$ cat config.mk
export PLATFORM = ihp-sg13g2
export DESIGN_NAME = cpu_fetch_unit
export DESIGN_NICKNAME = d
export VERILOG_FILES = /design/src/rtl/cpu_fetch_unit.sv
export SDC_FILE = /design/constraint.sdc
export NUM_CORES = 1
export LEC_CHECK = 0
export ABC_AREA = 0
export BUFFER_PORTS_ARGS = -buffer_cell sg13g2_buf_4
export CORE_AREA = 18 18 296 299
export CTS_BUF_LIST = sg13g2_buf_8
export DETAILED_ROUTE_END_ITERATION = 12
export DIE_AREA = 0 0 314 317
export PLACE_DENSITY = 0.81
export SLEW_MARGIN = 15
export SYNTH_ARGS = -nofsm -noshare
export SYNTH_HDL_FRONTEND = slang
export SYNTH_SLANG_ARGS = --single-unit
$ cat constraint.sdc
create_clock -name i_clk -period 1.6 [get_ports i_clk]
set_input_delay 0.32 -clock i_clk [delete_from_list [all_inputs] [get_ports i_clk]]
set_output_delay 0.32 -clock i_clk [all_outputs]
set_load 0.005 [all_outputs]
$ cat src/rtl/cpu_fetch_unit.sv
// Instruction fetch stage: req/gnt/rvalid imem master with an in-order prefetch FIFO,
// redirect squashing of in-flight responses and a halt on misaligned redirect targets.
module cpu_fetch_unit #(
  parameter int unsigned     XLEN            = 32,
  parameter logic [XLEN-1:0] RESET_PC        = '0,
  parameter int unsigned     FIFO_DEPTH      = 4,
  parameter int unsigned     MAX_OUTSTANDING = 2
) (
  input  logic            i_clk,
  input  logic            i_rst_n,
  output logic            o_imem_req,
  output logic [XLEN-1:0] o_imem_addr,
  input  logic            i_imem_gnt,
  input  logic            i_imem_rvalid,
  input  logic [31:0]     i_imem_rdata,
  input  logic            i_redirect_valid,
  input  logic [XLEN-1:0] i_redirect_pc,
  output logic            o_insn_valid,
  input  logic            i_insn_ready,
  output logic [31:0]     o_insn,
  output logic [XLEN-1:0] o_pc,
  output logic [XLEN-1:0] o_pc_incr,
  output logic            o_misaligned,
  output logic            o_halted
);

  localparam int unsigned OutW = $clog2(MAX_OUTSTANDING + 1);
  localparam int unsigned CntW = $clog2(FIFO_DEPTH + 1);
  localparam int unsigned PtrW = $clog2(FIFO_DEPTH);
  localparam int unsigned PqW  = (MAX_OUTSTANDING > 1) ? $clog2(MAX_OUTSTANDING) : 1;

  typedef enum logic [0:0] {StRun, StHalt} state_e;

  state_e          state_q, state_d;
  logic [XLEN-1:0] fetch_pc_q, fetch_pc_d;
  logic [OutW-1:0] outstanding_q, outstanding_d;
  logic [OutW-1:0] drop_q, drop_d;
  logic [CntW-1:0] count_q, count_d;
  logic [PtrW-1:0] wr_ptr_q, wr_ptr_d, rd_ptr_q, rd_ptr_d;
  logic [PqW-1:0]  pcq_wr_q, pcq_wr_d, pcq_rd_q, pcq_rd_d;
  logic            misaligned_q, misaligned_d;

  logic [31:0]     insn_q    [FIFO_DEPTH];
  logic [XLEN-1:0] pc_q      [FIFO_DEPTH];
  logic [XLEN-1:0] pc_incr_q [FIFO_DEPTH];
  logic [XLEN-1:0] pcq_q     [MAX_OUTSTANDING];

  logic imem_req, issue, push, pop, insn_valid, credit_ok;

  function automatic logic [PqW-1:0] pq_next(input logic [PqW-1:0] p);
    return (32'(p) == MAX_OUTSTANDING - 1) ? '0 : p + PqW'(1);
  endfunction

  // Credit counts in-flight words too, so every granted response has a FIFO slot.
  always_comb begin
    credit_ok  = ((32'(count_q) + 32'(outstanding_q)) < FIFO_DEPTH) &&
                 (32'(outstanding_q) < MAX_OUTSTANDING);
    imem_req   = i_rst_n && (state_q == StRun) && !i_redirect_valid && credit_ok;
    issue      = imem_req && i_imem_gnt;
    insn_valid = (count_q != '0);
  end

  always_comb begin
    state_d       = state_q;
    fetch_pc_d    = fetch_pc_q;
    outstanding_d = outstanding_q;
    drop_d        = drop_q;
    count_d       = count_q;
    wr_ptr_d      = wr_ptr_q;
    rd_ptr_d      = rd_ptr_q;
    pcq_wr_d      = pcq_wr_q;
    pcq_rd_d      = pcq_rd_q;
    misaligned_d  = 1'b0;
    push          = 1'b0;
    pop           = 1'b0;

    if (issue) begin
      fetch_pc_d = fetch_pc_q + XLEN'(4);
      pcq_wr_d   = pq_next(pcq_wr_q);
    end
    if (i_imem_rvalid) begin
      pcq_rd_d = pq_next(pcq_rd_q);
    end
    if (issue && !i_imem_rvalid) begin
      outstanding_d = outstanding_q + OutW'(1);
    end else if (!issue && i_imem_rvalid) begin
      outstanding_d = outstanding_q - OutW'(1);
    end

    if (i_redirect_valid) begin
      // Every response still in flight after this cycle belongs to the old stream.
      drop_d       = outstanding_d;
      count_d      = '0;
      rd_ptr_d     = wr_ptr_q;
      fetch_pc_d   = i_redirect_pc;
      misaligned_d = |i_redirect_pc[1:0];
      state_d      = misaligned_d ? StHalt : StRun;
    end else begin
      if (i_imem_rvalid) begin
        if (drop_q != '0) begin
          drop_d = drop_q - OutW'(1);
        end else begin
          push = 1'b1;
        end
      end
      pop = insn_valid && i_insn_ready;
      if (push) wr_ptr_d = wr_ptr_q + PtrW'(1);
      if (pop)  rd_ptr_d = rd_ptr_q + PtrW'(1);
      count_d = count_q + CntW'(push) - CntW'(pop);
    end
  end

  always_ff @(posedge i_clk or negedge i_rst_n) begin
    if (!i_rst_n) begin
      state_q       <= StRun;
      fetch_pc_q    <= RESET_PC;
      outstanding_q <= '0;
      drop_q        <= '0;
      count_q       <= '0;
      wr_ptr_q      <= '0;
      rd_ptr_q      <= '0;
      pcq_wr_q      <= '0;
      pcq_rd_q      <= '0;
      misaligned_q  <= 1'b0;
    end else begin
      state_q       <= state_d;
      fetch_pc_q    <= fetch_pc_d;
      outstanding_q <= outstanding_d;
      drop_q        <= drop_d;
      count_q       <= count_d;
      wr_ptr_q      <= wr_ptr_d;
      rd_ptr_q      <= rd_ptr_d;
      pcq_wr_q      <= pcq_wr_d;
      pcq_rd_q      <= pcq_rd_d;
      misaligned_q  <= misaligned_d;
    end
  end

  // Storage is reset so the head outputs read as zero out of reset.
  always_ff @(posedge i_clk or negedge i_rst_n) begin
    if (!i_rst_n) begin
      for (int unsigned i = 0; i < FIFO_DEPTH; i++) begin
        insn_q[i]    <= '0;
        pc_q[i]      <= '0;
        pc_incr_q[i] <= '0;
      end
      for (int unsigned j = 0; j < MAX_OUTSTANDING; j++) begin
        pcq_q[j] <= '0;
      end
    end else begin
      if (push) begin
        insn_q[wr_ptr_q]    <= i_imem_rdata;
        pc_q[wr_ptr_q]      <= pcq_q[pcq_rd_q];
        pc_incr_q[wr_ptr_q] <= pcq_q[pcq_rd_q] + XLEN'(4);
      end
      if (issue) begin
        pcq_q[pcq_wr_q] <= fetch_pc_q;
      end
    end
  end

  assign o_imem_req   = imem_req;
  assign o_imem_addr  = fetch_pc_q;
  assign o_insn_valid = insn_valid;
  assign o_insn       = insn_q[rd_ptr_q];
  assign o_pc         = pc_q[rd_ptr_q];
  assign o_pc_incr    = pc_incr_q[rd_ptr_q];
  assign o_misaligned = misaligned_q;
  assign o_halted     = (state_q == StHalt);

  a_no_overflow: assert property (@(posedge i_clk) disable iff (!i_rst_n)
    !(push && (32'(count_q) == FIFO_DEPTH)));
  a_no_spurious_rvalid: assert property (@(posedge i_clk) disable iff (!i_rst_n)
    !(i_imem_rvalid && (outstanding_q == '0)));

endmodule

$ cat ihp-sg13g2_excerpts/config.mk
# From ihp-sg13g2/config.mk (excerpt)
# A value set with ?= is a default, which the design's own settings replace.
export DONT_USE_CELLS += \
sg13g2_lgcp_1 \
sg13g2_sighold \
sg13g2_slgcp_1 \
sg13g2_dfrbp_2
export IO_PLACER_V ?= Metal2
export IO_PLACER_H ?= Metal3
export MIN_ROUTING_LAYER    ?= Metal2
export MAX_ROUTING_LAYER    ?= Metal5
$ cat ihp-sg13g2_excerpts/tech.lef
# From ihp-sg13g2/lef/sg13g2_tech.lef (excerpt)
LAYER Metal1
  TYPE ROUTING ;
  DIRECTION HORIZONTAL ;
  PITCH 0.42 ;
  WIDTH 0.16 ;
END Metal1
LAYER Metal2
  TYPE ROUTING ;
  DIRECTION VERTICAL ;
  PITCH 0.48 ;
  WIDTH 0.20 ;
END Metal2
LAYER Metal3
  TYPE ROUTING ;
  DIRECTION HORIZONTAL ;
  PITCH 0.42 ;
  WIDTH 0.20 ;
END Metal3
LAYER Metal4
  TYPE ROUTING ;
  DIRECTION VERTICAL ;
  PITCH 0.48 ;
  WIDTH 0.20 ;
END Metal4
LAYER Metal5
  TYPE ROUTING ;
  DIRECTION HORIZONTAL ;
  PITCH 0.42 ;
  WIDTH 0.20 ;
END Metal5
# From ihp-sg13g2/lef/sg13g2_stdcell.lef (excerpt)
SITE CoreSite
  CLASS CORE ;
  SIZE 0.48 BY 3.78 ;
END CoreSite
$ cat ihp-sg13g2_excerpts/setRC.tcl
# From ihp-sg13g2/setRC.tcl (excerpt)
# Resistance in kohm and capacitance in pF, per um of wire. Final timing uses extracted values instead.
set_layer_rc -layer Metal2 -resistance 2.53519E-03 -capacitance 1.69121E-04
set_layer_rc -layer Metal3 -resistance 1.54329E-03 -capacitance 1.82832E-04
set_layer_rc -layer Metal4 -resistance 6.31424E-04 -capacitance 1.66454E-04
set_layer_rc -layer Metal5 -resistance 6.84051E-04 -capacitance 8.57431E-05
set_wire_rc -signal -resistance 2.07259E-03 -capacitance 1.73072E-04
set_wire_rc -clock -resistance 2.48603E-03 -capacitance 1.44812E-04
$ cat ihp-sg13g2_excerpts/cells.lib
/* Excerpt of the cell library that the flow read, with its values unchanged. Cells: for some kinds
   of gate, the type with the most instances after synthesis of the first run. Some cells of the
   worst setup path after synthesis of the first run are included. Delay tables are given for some
   arcs of that path, cut to the rows and columns near its slews and loads. Where several tables fit
   an arc's edges, the slowest sets its delay; tables that set no delay on this path are left out.
   Other cells, attributes and tables are omitted. */
/* ihp-sg13g2/lib/sg13g2_stdcell_typ_1p20V_25C.lib */
library (sg13g2_stdcell_typ_1p20V_25C) {
  delay_model : table_lookup;
  capacitive_load_unit (1,pf);
  leakage_power_unit : "1pW";
  time_unit : "1ns";
  voltage_unit : "1V";
  nom_temperature : 25;
  nom_voltage : 1.2;
  operating_conditions (sg13g2_stdcell_typ_1p20V_25C) {
    process : 1;
    temperature : 25;
    voltage : 1.2;
  }
  lu_table_template (TIMING_DELAY_7x7ds1) {
    variable_1 : input_net_transition;
    variable_2 : total_output_net_capacitance;
  }
  cell (sg13g2_buf_1) {
    area : 7.2576;
    cell_leakage_power : 110.317;
    pin (X) {
      direction : "output";
      function : "A";
      timing () {
        related_pin : "A";
        timing_sense : positive_unate;
        timing_type : combinational;
        cell_rise (TIMING_DELAY_7x7ds1) {
          index_1 ("0.0186, 0.0966, 0.174, 0.3294");
          index_2 ("0.001, 0.0234, 0.039, 0.0648, 0.108");
          values ( \
            "0.0497009, 0.115315, 0.158891, 0.230819, 0.350969", \
            "0.0829743, 0.149228, 0.192875, 0.26469, 0.385024", \
            "0.103788, 0.170779, 0.214343, 0.286279, 0.406452", \
            "0.132908, 0.202704, 0.246186, 0.317797, 0.437829" \
          );
        }
        cell_fall (TIMING_DELAY_7x7ds1) {
          index_1 ("0.0186, 0.0966");
          index_2 ("0.001, 0.0234");
          values ( \
            "0.0526983, 0.107891", \
            "0.0854813, 0.142136" \
          );
        }
      }
    }
    pin (A) {
      direction : "input";
      capacitance : 0.00226339;
    }
  }
  cell (sg13g2_dfrbpq_1) {
    area : 48.9888;
    cell_leakage_power : 510.516;
    pin (Q) {
      direction : "output";
      function : "IQ";
      timing () {
        related_pin : "CLK";
        timing_sense : non_unate;
        timing_type : rising_edge;
        cell_rise (TIMING_DELAY_7x7ds1) {
          index_1 ("0.0186, 0.0966, 0.174");
          index_2 ("0.001, 0.0234");
          values ( \
            "0.156312, 0.221556", \
            "0.193883, 0.259702", \
            "0.219552, 0.28525" \
          );
        }
      }
    }
    pin (CLK) {
      direction : "input";
      capacitance : 0.00276968;
    }
    pin (D) {
      direction : "input";
      capacitance : 0.00141962;
    }
    pin (RESET_B) {
      direction : "input";
      capacitance : 0.00508666;
    }
    ff (IQ,IQN) {
      clear : "RESET_B'";
      clocked_on : "CLK";
      next_state : "D";
    }
  }
  cell (sg13g2_mux2_1) {
    area : 18.144;
    cell_leakage_power : 246.339;
    pin (X) {
      direction : "output";
      function : "(!S*A0)+(S*A1)";
    }
    pin (A0) {
      direction : "input";
      capacitance : 0.00278055;
    }
    pin (A1) {
      direction : "input";
      capacitance : 0.00288461;
    }
    pin (S) {
      direction : "input";
      capacitance : 0.00505031;
    }
  }
  cell (sg13g2_mux4_1) {
    area : 38.1024;
    pin (X) {
      direction : "output";
      function : "(A0*(!S0*!S1))+(A1*(S0*!S1))+(A2*(!S0*S1))+(A3*(S0*S1))";
      timing () {
        related_pin : "S0";
        timing_sense : negative_unate;
        timing_type : combinational;
        when : "(A2 * !A3 * S1)";
        cell_fall (TIMING_DELAY_7x7ds1) {
          index_1 ("0.3294, 0.6408");
          index_2 ("0.001, 0.0234, 0.039");
          values ( \
            "0.296848, 0.377372, 0.417106", \
            "0.352369, 0.433161, 0.472763" \
          );
        }
      }
    }
    pin (A0) {
      direction : "input";
      capacitance : 0.0027824;
    }
    pin (A1) {
      direction : "input";
      capacitance : 0.00275974;
    }
    pin (A2) {
      direction : "input";
      capacitance : 0.00278105;
    }
    pin (A3) {
      direction : "input";
      capacitance : 0.00284281;
    }
    pin (S0) {
      direction : "input";
      capacitance : 0.00824878;
    }
    pin (S1) {
      direction : "input";
      capacitance : 0.00501805;
    }
  }
  cell (sg13g2_nand2_1) {
    area : 7.2576;
    cell_leakage_power : 81.2456;
    pin (Y) {
      direction : "output";
      function : "!(A*B)";
    }
    pin (A) {
      direction : "input";
      capacitance : 0.00288593;
    }
    pin (B) {
      direction : "input";
      capacitance : 0.00297812;
    }
  }
  cell (sg13g2_o21ai_1) {
    area : 9.072;
    cell_leakage_power : 126.64;
    pin (Y) {
      direction : "output";
      function : "!((A1+A2)*B1)";
    }
    pin (A1) {
      direction : "input";
      capacitance : 0.00337155;
    }
    pin (A2) {
      direction : "input";
      capacitance : 0.0033406;
    }
    pin (B1) {
      direction : "input";
      capacitance : 0.00320963;
    }
  }
}
The excerpt's cells in the synthesized netlist of the first run

Instances and area:

| library cell     | count | area of all instances (µm²) |
|---|---|---|
| dfrbpq_1         | 487   | 23857.5 |
| nand2_1          | 301   | 2184.5 |
| o21ai_1          | 280   | 2540.2 |
| mux2_1           | 203   | 3683.2 |
| buf_1            | 105   | 762.0 |
| mux4_1           | 94    | 3581.6 |
| other types (33) | 422   | 4706.2 |
| all cells        | 1892  | 41315.3 |

Worst setup path after synthesis of the first run, arc by arc

OpenSTA, ideal clock, no wires.

Path kind: reg2out
Clock arrival at the launching flip-flop: 0.0000 ns

Arcs:

| library cell | pins     | edges        | input transition (ns) | fanout | load capacitance (pF) | arc delay (ns) | arrival at the output (ns) |
|---|---|---|---|---|---|---|---|
| dfrbpq_1     | CLK -> Q | rise -> rise | 0.0000                | 1      | 0.0023                | 0.1511         | 0.1511 |
| buf_1        | A -> X   | rise -> rise | 0.0221                | 6      | 0.0138                | 0.0886         | 0.2397 |
| buf_1        | A -> X   | rise -> rise | 0.0655                | 10     | 0.0574                | 0.2307         | 0.4704 |
| buf_1        | A -> X   | rise -> rise | 0.2411                | 10     | 0.0983                | 0.3931         | 0.8634 |
| mux4_1       | S0 -> X  | rise -> fall | 0.4064                | 2      | 0.0072                | 0.3330         | 1.1964 |
| buf_1        | A -> X   | fall -> fall | 0.0591                | 1      | 0.0050                | 0.0797         | 1.2762 |

Arrival: 1.2762 ns
Data required time: 1.2800 ns
Path slack: 0.0038 ns

==> results of run 1 <==
## worst max-delay path, delay by kind of cell, from the launching register on
family | cells | cell delay (ns)
mux | 2 | 0.24
buf+inv | 3 | 0.32
compound gates | 1 | 0.19
simple gates | 3 | 0.57
flops | 1 | 0.21
## metal layers
metal   vias to the layer above  part of all wire, %
Metal4                        4                  3.2
Metal3                      404                   46
Metal5                        -                0.016
Metal2                     7862                   50
Metal1                     8123                    -
## cell usage after synthesis (all sizes together) (11+ instances only)
| master | instances | area share (%) |
|---|---|---|
| nor2 | 27 | 0.47 |
| buf | 201 | 4.7 |
| nand2 | 302 | 5.3 |
| and2 | 14 | 0.31 |
| nand4 | 22 | 0.58 |
| a21oi | 41 | 0.99 |
| inv | 18 | 0.24 |
| nor3 | 11 | 0.29 |
| nand2b | 15 | 0.36 |
| o21ai | 280 | 6.1 |
| nand3 | 35 | 0.77 |
| dfrbpq | 487 | 58 |
| xor2 | 20 | 0.70 |
| nor4 | 12 | 0.58 |
| nor2b | 34 | 0.76 |
| mux2 | 208 | 9.2 |
| mux4 | 94 | 8.7 |
| xnor2 | 29 | 1.0 |
## sequential cells by signal, summed over array words and instances, names as in the netlist
register,cells
count_q,3
pcq_wr_q,1
outstanding_q,2
o_misaligned,1
rd_ptr_q,2
wr_ptr_q,2
o_imem_addr,32
drop_q,2
o_halted,1
insn_q,128
pc_q,128
pcq_q,64
pcq_rd_q,1
pc_incr_q,120
## worst max path at each step
stage	endpoint	slack, ns	depth (start not counted)
after global routing	pc_incr_q[54]$_DFFE_PN0P_	-0.13	9
after CTS	o_pc[19]	-0.03	5
after floorplan	o_pc_incr[0]	0.004	5
final	pc_incr_q[54]$_DFFE_PN0P_	-0.04	9
after global placement	pc_incr_q[22]$_DFFE_PN0P_	-0.11	9
after detailed placement	pc_incr_q[118]$_DFFE_PN0P_	-0.12	9
## repair_timing
item	in CTS	in global routing
hold buffers	0	0
setup buffers	15	32
gates resized for setup	29	55
hold endpoints to repair	0	0
pin swaps	12	29
endpoints found under the setup margin	121	164
## kinds of logic after synthesis
kind of cell | synth area share (%)
AND/OR/NAND/NOR | 10.1
flip-flops | 57.7
AO/OA/AOI/OAI | 7.71
multiplexers | 17.8
buffers and inverters | 4.91
XOR/XNOR | 1.72
## per-stage QoR
stage | power, mW | cells | utilization, % | hold WS (ns)
floorplan | 31.9 | 1892 | - | 0.260
global placement | 36.6 | 2262 | 58.9 | 0.271
detailed placement | 37.1 | 2264 | 59.0 | 0.276
CTS | 44.1 | 2364 | 61.8 | 0.105
global route | 46.4 | 2395 | 62.8 | 0.0887
finish | 44.7 | 2395 | 62.8 | 0.139
## power by group through the flow
stage,Combinational [mW],Sequential [mW],Clock [mW]
2_1_floorplan,8.20,23.7,0
3_3_place_gp,12.3,24.3,0
3_5_place_dp,12.6,24.5,0
4_1_cts,12.9,24.4,6.77
5_1_grt,14.5,24.7,7.22
6_report,13.5,24.4,6.76
## area by class of cell
cell class / count / area (um2) / share of cell area [%]
Timing Repair Buffer: 619 / 7390 / 15.2
Inverter: 18 / 99.8 / 0.205
Multi-Input combinational cell: 1186 / 15500 / 31.7
Clock buffer: 81 / 1910 / 3.92
Sequential cell: 487 / 23900 / 48.9
Clock inverter: 4 / 29.0 / 0.0595
==> key figures, run 1 <==
Min path
  • Worst Hold Path EP: pcq_rd_q$_DFFE_PN0P_
  • Worst Hold Path Cells: 2
  • Hold Path Class: in2reg
  • Worst Hold Launch: i_imem_rvalid

Placement
  • Buffers on Ports: about 200
  • DP Area: 45800 um2
  • GPL Wtd Cong: 0.535
  • Pre-CTS WS: -0.123 ns
  • Dpl hpwl: 61.5 mm

STA
  • RSZ-0062 raised after global routing: yes
  • Slew Limit Fails: 0
  • Final Hold Violating Endpoints: 0
  • TNS Setup: -0.330 ns
  • Final worst path period share: 102%
  • Slew at the pin with the worst max-slew slack: a little under 0.4 ns
  • Worst Skew: around 0.012 ns
  • Final Critical Period: ~1.6 ns
  • Max-fanout violation count: 1
  • Slew Limit Headroom: between 80% and 90%
  • Final Setup Violations: 20
  • Fmax: 611 MHz
  • Fin worst setup slack: -0.0372 ns

Critical path
  • Crit path capture type: register
  • Reg-to-reg slack, setup: -0.04 ns
  • Critical path's slowest cell: nor4_2
  • CP max FO: 8
  • Worst Path Required: approximately 1.8 ns
  • CP Launch Point: pcq_rd_q$_DFFE_PN0P_
  • Worst r2r src: pcq_rd_q$_DFFE_PN0P_
  • WP data arrival: 1.86 ns
  • CP max stage delay: between 0.2 and 0.25 ns
  • CP Class: reg2reg
  • Cell-by-cell trace of the critical path: buf_8, buf_16, mux2_2, nand3_1, nor4_2, nand4_1, a22oi_1, buf_2, mux2_1
  • Reg2reg path depth: 9
  • Crit start category: register
  • RR Endpoint: pc_incr_q[54]$_DFFE_PN0P_

Detailed routing
  • Wl on Metal2: just over 40 mm
  • Vias per inst: 6.84
  • Via count: between 15000 and 20000
  • Antenna viol nets, final: 0
  • Metal4 wire length: roughly 2.6 mm
  • WL/cell: 33.5 um
  • Routed wire length: 80.3 mm
  • DR WL Metal3: between 30 and 40 mm
  • Drt pass-1 iters: 5
  • Residual DRC count: 0
  • Initial drt markers: between 1000 and 1500

Clocking
  • CTS tree: built
  • Clock-pin slew on the worst setup and hold paths: ~0.04 ns
  • Worst skew pair latency: around 0.35 ns
  • Clock root cell: buf_8
  • H-tree Lvls: 4
  • CTS Buffer Depth: 3
  • Clock Sink Count: approximately 490
  • Number of buffers created by CTS: 79

Power
  • Max rail drop VDD: roughly 0.026 V
  • Switch Pwr: 10.4 mW
  • Power Density: just over 900 nW/um2
  • Leakage Power: between 2000 and 2500 nW
  • Switching Fraction: 23.3%
  • Cell Int Power: 34.3 mW
  • Clock network fraction of design power: between 10% and 20%
  • Logic pwr share: between 30% and 40%
  • Flop pwr share: 54.6%

Floorplan
  • Core area: 77600 um2
  • Num rows: 74
  • Tap Cells: 0
  • Die ar.: 99500 um2
  • Chip Height: roughly 320 um
  • Initial Util: a little over half
  • Io pins: roughly 200
  • Die X: between 300 and 400 um

Global routing
  • Vias in the first global route: approximately 17000
  • Initial antenna violation count: 0
  • Metal4 GRT Util: 0.173%
  • GR Layer Usage Metal3: between 10% and 20%
  • Global Route Usage Sum: between 10% and 20%
  • First-pass GRT wire length: ~120 mm
  • Gr busiest metal: Metal2
  • Total grt overflow: 0
  • Metal2 Use GR: 24.1%
  • Largest net degree at the start of global routing: 17

Status
  • Status: finished with violations
  • Failing checks: max-fanout violations, negative setup slack

Finish
  • Final nets: about 2500
  • Most common cell after layout, fill and taps aside: dfrbpq_1
  • Final cell area excluding filler cells: 48800 um2
  • # fillers: around 3400
  • Diodes inserted: 0
  • Share of layout cells above drive strength 1: between 20 and 25%
  • Layout area overhead: 18.0%
  • Most frequent cells in the layout: dfrbpq_1, nand2_1, o21ai_1

Logic synthesis
  • Post-Syn Nets: just under 2000
  • Synth unique cells: 39
  • Cells after Synth: 1892
  • Synth Register Bits: 487
  • Cell Area, Synth: between 40000 and 50000 um2
  • Synth Flop Type: dfrbpq_1
  • Synth warnings: 1
  • Post-synthesis sequential area ratio: 57.7%
  • Syn_area_per_cell: approximately 22 um2

Job
  • Max_cap viols: 0
No activity file was read; power rests on OpenSTA's default activity.
==> inputs of run 2 (changes only) <==
==> constraint.sdc (replaced) <==
create_clock -name i_clk -period 1.4 [get_ports i_clk]
set_input_delay 0.28 -clock i_clk [delete_from_list [all_inputs] [get_ports i_clk]]
set_output_delay 0.28 -clock i_clk [all_outputs]
set_load 0.005 [all_outputs]
==> key figures, run 2 (synthesis gave the netlist of run 1 again) <==
Placement
  • Pre-CTS WS: -0.178 ns (-0.0551 ns)
  • DP Area: 47400 um2 (+3.5%)
  • GPL Wtd Cong: 0.537 (+0.52%)
  • Dpl hpwl: 63.1 mm (+2.5%)
  • Buffers on Ports: 201 (unchanged)

Floorplan
  • Io pins: 202 (unchanged)
  • Num rows: 74 (unchanged)
  • Initial Util: 53.2% (unchanged)
  • Die ar.: 99500 um2 (unchanged)
  • Die X: 314 um (unchanged)
  • Tap Cells: 0 (unchanged)
  • Core area: 77600 um2 (unchanged)
  • Chip Height: 317 um (unchanged)

Detailed routing
  • Antenna viol nets, final: 0 (unchanged)
  • Routed wire length: 84.8 mm (+5.5%)
  • Initial drt markers: 914 (-13%)
  • Residual DRC count: 0 (unchanged)
  • WL/cell: 33.8 um (+0.78%)
  • Vias per inst: 6.78 (-0.91%)
  • Drt pass-1 iters: 5 (unchanged)
  • Via count: 17000 (+3.8%)

Finish
  • Final cell area excluding filler cells: 51700 um2 (+5.9%)
  • Most frequent cells in the layout: dfrbpq_1, nand2_1, buf_1
  • Diodes inserted: 0 (unchanged)
  • Share of layout cells above drive strength 1: 23.6% (+3.0 points)
  • Layout area overhead: 25.0%
  • Final Core Density: 66.6% (+3.7 points)
  • Final nets: 2576 (+4.7%)
  • Biggest regs: insn_q x128, pc_q x128, pc_incr_q x120
  • Most common cell after layout, fill and taps aside: dfrbpq_1

Clocking
  • Clock Sink Count: 487 (unchanged)
  • CTS tree: built
  • CTS Buffer Depth: 3 (unchanged)
  • Worst skew pair latency: 0.35 ns (about the same)
  • Number of buffers created by CTS: 78 (-1.3%)
  • Hold-fix buffers, CTS: 0 (unchanged)
  • H-tree Lvls: 4 (unchanged)
  • Clock root cell: buf_8
  • Clock-pin slew on the worst setup and hold paths: 0.03 ns (about the same)

Global routing
  • First-pass GRT wire length: 125 mm (+2.8%)
  • Vias in the first global route: 17300 (+1.5%)
  • Largest net degree at the start of global routing: 17 (unchanged)
  • Total grt overflow: 0 (unchanged)
  • Global Route Usage Sum: 10.5% (+0.28 points)
  • Initial antenna violation count: 0 (unchanged)

Power
  • Logic pwr share: 32.4% (+2.2 points)
  • Switch Pwr: 12.4 mW (+19%)
  • Cell Int Power: 40.4 mW (+18%)
  • Flop pwr share: 52.9% (-1.7 points)
  • Tot Pwr: 52.7 mW (+18%)
  • Clock network fraction of design power: 14.6% (-0.5 points)
  • Power Density: 1020 nW/um2 (+11%)
  • Switching Fraction: 23.5% (+0.20 points)
  • Leakage Power: 2110 nW (-4.8%)
  • Max rail drop VDD: 0.0558 V (+110%)

Critical path
  • CP delay by family, top: buffers and inverters
  • CP max FO: 7 (-1)
  • WP data arrival: 1.80 ns (-0.06 ns)
  • CP Class: reg2reg
  • Cell-by-cell trace of the critical path: buf_8, buf_16, nand2b_2, o21ai_1, nand4_1, buf_4, buf_2, nor4_2, xnor2_1, o21ai_1
  • Crit path buf inv count: 4 (+1)
  • CP max stage delay: 0.22 ns (about the same)
  • Most common cell on crit path: o21ai_1
  • Crit path capture type: register
  • Crit start category: register
  • Worst Path Required: 1.61 ns (-0.21 ns)
  • Critical path's slowest cell: dfrbpq_2

STA
  • Final worst path period share: 114% (+11 points)
  • Slew at the pin with the worst max-slew slack: 0.313 ns (-0.0738 ns)
  • Final Setup Violations: 187 (+840%)
  • Slew Limit Headroom: 87.5% (+2.9 points)
  • Final Hold Violating Endpoints: 0 (unchanged)
  • Final Critical Period: 1.59 ns (-0.0451 ns)
  • Slew Limit Fails: 0 (unchanged)
  • RSZ-0062 raised after global routing: yes
  • Max-fanout violation count: 1 (unchanged)
  • Fin worst setup slack: -0.192 ns (-0.155 ns)
  • Fmax: 628 MHz (+2.8%)
  • Worst Skew: 0.0109 ns (-0.000953 ns)

Status
  • Failing checks: max-fanout violations, negative setup slack
  • Status: finished with violations

Min path
  • Hold Path Class: in2reg

Job
  • Max_cap viols: 0 (unchanged)
==> run 2: cell types whose count changed in the layout (fill, tap and decap cells not counted), sizes merged <==
cell and delta:
buf +116, inv -3
==> run 2: cell type report <==
cell class	count	area, um2
fillers	3219	25900
flip-flops and latches	487	23900
multi-input cells	1186	15500
repair buffers	735	10200
clock buffers	81	1910
inverters	18	99.8
clock inverters	1	5.44
==> run 2: path summary, 6_finish.rpt <==
kind / start / end / slack [ns] / depth (start not counted)
worst max-delay path: pcq_rd_q$_DFFE_PN0P_ / pc_incr_q[122]$_DFFE_PN0P_ / -0.19 / 10
worst min-delay path: i_redirect_pc[9] / o_imem_addr[9]$_DFFE_PN0P_ / 0.10 / 3
worst max register to register: pcq_rd_q$_DFFE_PN0P_ / pc_incr_q[122]$_DFFE_PN0P_ / -0.19 / 10
worst min register to register: pc_q[92]$_DFFE_PN0P_ / pc_q[92]$_DFFE_PN0P_ / 0.28 / 2
max in group asynchronous: i_rst_n / pc_q[58]$_DFFE_PN0P_ / 0.21 / 7
min in group asynchronous: i_rst_n / pc_incr_q[41]$_DFFE_PN0P_ / 0.34 / 3
==> run 2: power by group through the flow <==
| stage | combinational (mW) | clock [mW] | sequential, mW |
|---|---|---|---|
| after global placement | 14.9 | 0 | 27.7 |
| after global routing | 18.3 | 8.22 | 28.3 |
| after CTS | 16.1 | 7.69 | 27.8 |
| after detailed placement | 15.3 | 0 | 28.0 |
| after floorplan | 9.38 | 0 | 27.1 |
| final | 17.1 | 7.72 | 27.9 |
==> run 2: worst min-delay path, cell delays in order <==
cell     delay [ns]
buf_4          0.06
nand2_1        0.04
o21ai_1        0.04
==> run 2: metrics by stage <==
stage          TNS (ns)  hold WS (ns)  instances
4_1_cts          -13.54        0.0707       2471
6_report         -17.41         0.103       2508
5_1_grt          -45.39        0.0610       2508
2_1_floorplan     -1.67         0.260       1892
3_5_place_dp     -30.92         0.275       2359
3_3_place_gp     -15.61         0.270       2359
==> run 2: what timing repair did <==
action	in CTS	in global routing
gates cloned	0	0
endpoints found under the setup margin	188	417
gates resized for setup	64	145
pin swaps	21	48
setup buffers	30	40
==> run 2: layer usage <==
layer | global-route usage [%] | wire length, um | vias up
Metal1 | - | - | 8367
Metal2 | 25.8 | 44200 | 8168
Metal3 | 16.7 | 37200 | 473
Metal4 | 0.194 | 3370 | 2
Metal5 | 0 | 6 | -
==> inputs of run 3 (changes only) <==
--- a/config.mk
+++ b/config.mk
@@ -12,7 +12,9 @@
 export DETAILED_ROUTE_END_ITERATION = 12
 export DIE_AREA = 0 0 314 317
 export PLACE_DENSITY = 0.81
+export RECOVER_POWER = 50
 export SLEW_MARGIN = 15
 export SYNTH_ARGS = -nofsm -noshare
 export SYNTH_HDL_FRONTEND = slang
 export SYNTH_SLANG_ARGS = --single-unit
+export TNS_END_PERCENT = 5
==> key figures, run 3 (synthesis gave the netlist of run 1 again) <==
STA
  • Slew Limit Fails: 0 (unchanged)
  • Final Hold Violating Endpoints: 0 (unchanged)
  • RSZ-0062 raised after global routing: yes
  • Max-fanout violation count: 1 (unchanged)
  • Worst Skew: 0.0125 ns (+0.00165 ns)
  • Slew Limit Headroom: 83.7% (-3.8 points)
  • Final Critical Period: 1.62 ns (+0.0230 ns)
  • TNS Setup: -20.54 ns (-3.13 ns)
  • Fmax: 619 MHz (-1.4%)
  • Final worst path period share: 115% (+1.6 points)
  • Final Setup Violations: 382 (+100%)
  • Fin worst setup slack: -0.215 ns (-0.0230 ns)
  • Slew at the pin with the worst max-slew slack: 0.409 ns (+0.0965 ns)

Floorplan
  • Num rows: 74 (unchanged)
  • Io pins: 202 (unchanged)
  • Initial Util: 53.2% (unchanged)
  • Die X: 314 um (unchanged)
  • Chip Height: 317 um (unchanged)
  • Tap Cells: 0 (unchanged)
  • Core area: 77600 um2 (unchanged)
  • Die ar.: 99500 um2 (unchanged)

Global routing
  • Initial antenna violation count: 0 (unchanged)
  • Global Route Usage Sum: 10.6% (+0.17 points)
  • Largest net degree at the start of global routing: 17 (unchanged)
  • First-pass GRT wire length: 127 mm (+1.7%)
  • Vias in the first global route: 17600 (+1.7%)
  • Total grt overflow: 0 (unchanged)

Detailed routing
  • Antenna viol nets, final: 0 (unchanged)
  • Drt pass-1 iters: 5 (unchanged)
  • DR WL Metal3: 37.4 mm (+0.62%)
  • Metal4 wire length: 2.72 mm (-19%)
  • Wl on Metal2: 43.0 mm (-2.9%)
  • Initial drt markers: 976 (+6.8%)
  • Vias per inst: 6.74 (-0.60%)
  • Via count: 16700 (-1.9%)
  • Routed wire length: 83.1 mm (-2.0%)
  • WL/cell: 33.6 um (-0.71%)
  • Residual DRC count: 0 (unchanged)

Finish
  • # fillers: 3348 (+4.0%)
  • Diodes inserted: 0 (unchanged)
  • Non-filler cells, final: 2475 (-1.3%)
  • Area taken by flip-flops and latches: 23900 um2 (about the same)
  • Most common cell after layout, fill and taps aside: dfrbpq_1
  • Share of layout cells above drive strength 1: 21.9% (-1.7 points)
  • Final nets: 2543 (-1.3%)
  • Biggest regs: insn_q x128, pc_q x128, pc_incr_q x120
  • Most frequent cells in the layout: dfrbpq_1, nand2_1, buf_1
  • Area occupied by multi-input gates: 15500 um2 (-0.18%)
  • Layout area overhead: 21.2%

Placement
  • GPL Wtd Cong: 0.527 (-1.9%)
  • Placed instance count: 2367 (+0.34%)
  • Dpl hpwl: 63.8 mm (+1.1%)
  • Buffers on Ports: 201 (unchanged)

Critical path
  • Crit start category: register
  • Reg2reg path depth: 11 (+1)
  • Worst Path Required: 1.60 ns (about the same)
  • CP max FO: 8 (+1)
  • CP Class: reg2reg
  • Crit path capture type: register
  • WP data arrival: 1.81 ns (about the same)

Job
  • Max_cap viols: 0 (unchanged)

Min path
  • Worst Hold Path Cells: 3 (unchanged)
  • Hold Path Class: in2reg

Status
  • Status: finished with violations
  • Failing checks: max-fanout violations, negative setup slack

Power
  • Leakage Power: 2160 nW (+2.4%)
  • Tot Pwr: 51.7 mW (-2.0%)
  • Power Density: 1030 nW/um2 (+1.1%)
  • Max rail drop VDD: 0.0607 V (+8.8%)

Clocking
  • CTS Buffer Depth: 3 (unchanged)
  • Clock-pin slew on the worst setup and hold paths: 0.03 ns (about the same)
  • Number of buffers created by CTS: 78 (unchanged)
  • Clock root cell: buf_8
  • CTS tree: built
  • Hold-fix buffers, CTS: 0 (unchanged)
  • Worst skew pair latency: 0.34 ns (about the same)
  • H-tree Lvls: 4 (unchanged)
  • Clock Sink Count: 487 (unchanged)
==> run 3: area by class of cell <==
cell class	count	area share, %
sequential	487	47.6
multi-input combinational	1186	31.0
timing repair buffer	702	17.3
clock buffer	81	3.81
inverter	18	0.203
clock inverter	1	0.0109
==> run 3: through the flow <==
step	hold WS [ns]	utilization (%)	setup slack [ns]	cell area (um2)
after global placement	0.270	60.9	-0.155	47300
after CTS	0.0612	64.2	-0.156	49800
after detailed placement	0.275	60.9	-0.222	47300
final	0.102	64.5	-0.215	50100
after global routing	0.0604	64.5	-0.278	50100
after floorplan	0.260	-	-0.0697	41300
==> run 3: routing by layer <==
layer / GRT usage (%) / vias to the layer above / part of all wire, %
Metal1: - / 8287 / -
Metal2: 25.7 / 8000 / 52
Metal3: 17.3 / 398 / 45
Metal4: 0.337 / 0 / 3.3
Metal5: 0 / - / 0
==> run 3: report_power, final <==
group / total, mW / internal, mW / switching, mW
Sequential: 27.8 / 25.8 / 1.96
Clock: 7.68 / 4.26 / 3.42
Combinational: 16.2 / 9.47 / 6.75
==> run 3: what timing repair did <==
item                       in CTS  in global routing
resized for setup              60                 46
setup endpoints to repair     196                406
setup buffers                  13                 14
pin swaps                      14                 29
==> run 3: critical path: stages (launching register included) <==
cell,delay [ns]
dfrbpq_2,0.24
buf_8,0.11
nand4_1,0.13
o21ai_1,0.09
buf_2,0.12
nand3_1,0.08
buf_4,0.12
buf_4,0.09
nor4_2,0.14
xnor2_1,0.10
buf_2,0.12
o21ai_1,0.12
==> run 3: worst paths after layout <==
check	startpoint	end	slack, ns
min in group asynchronous	i_rst_n	pc_incr_q[101]$_DFFE_PN0P_	0.38
max in group asynchronous	i_rst_n	insn_q[40]$_DFFE_PN0P_	-0.05
max reg2reg	pcq_rd_q$_DFFE_PN0P_	pc_incr_q[92]$_DFFE_PN0P_	-0.22
min	i_redirect_pc[16]	o_imem_addr[16]$_DFFE_PN0P_	0.10
max	pcq_rd_q$_DFFE_PN0P_	pc_incr_q[92]$_DFFE_PN0P_	-0.22
min reg2reg	pc_incr_q[44]$_DFFE_PN0P_	pc_incr_q[44]$_DFFE_PN0P_	0.28
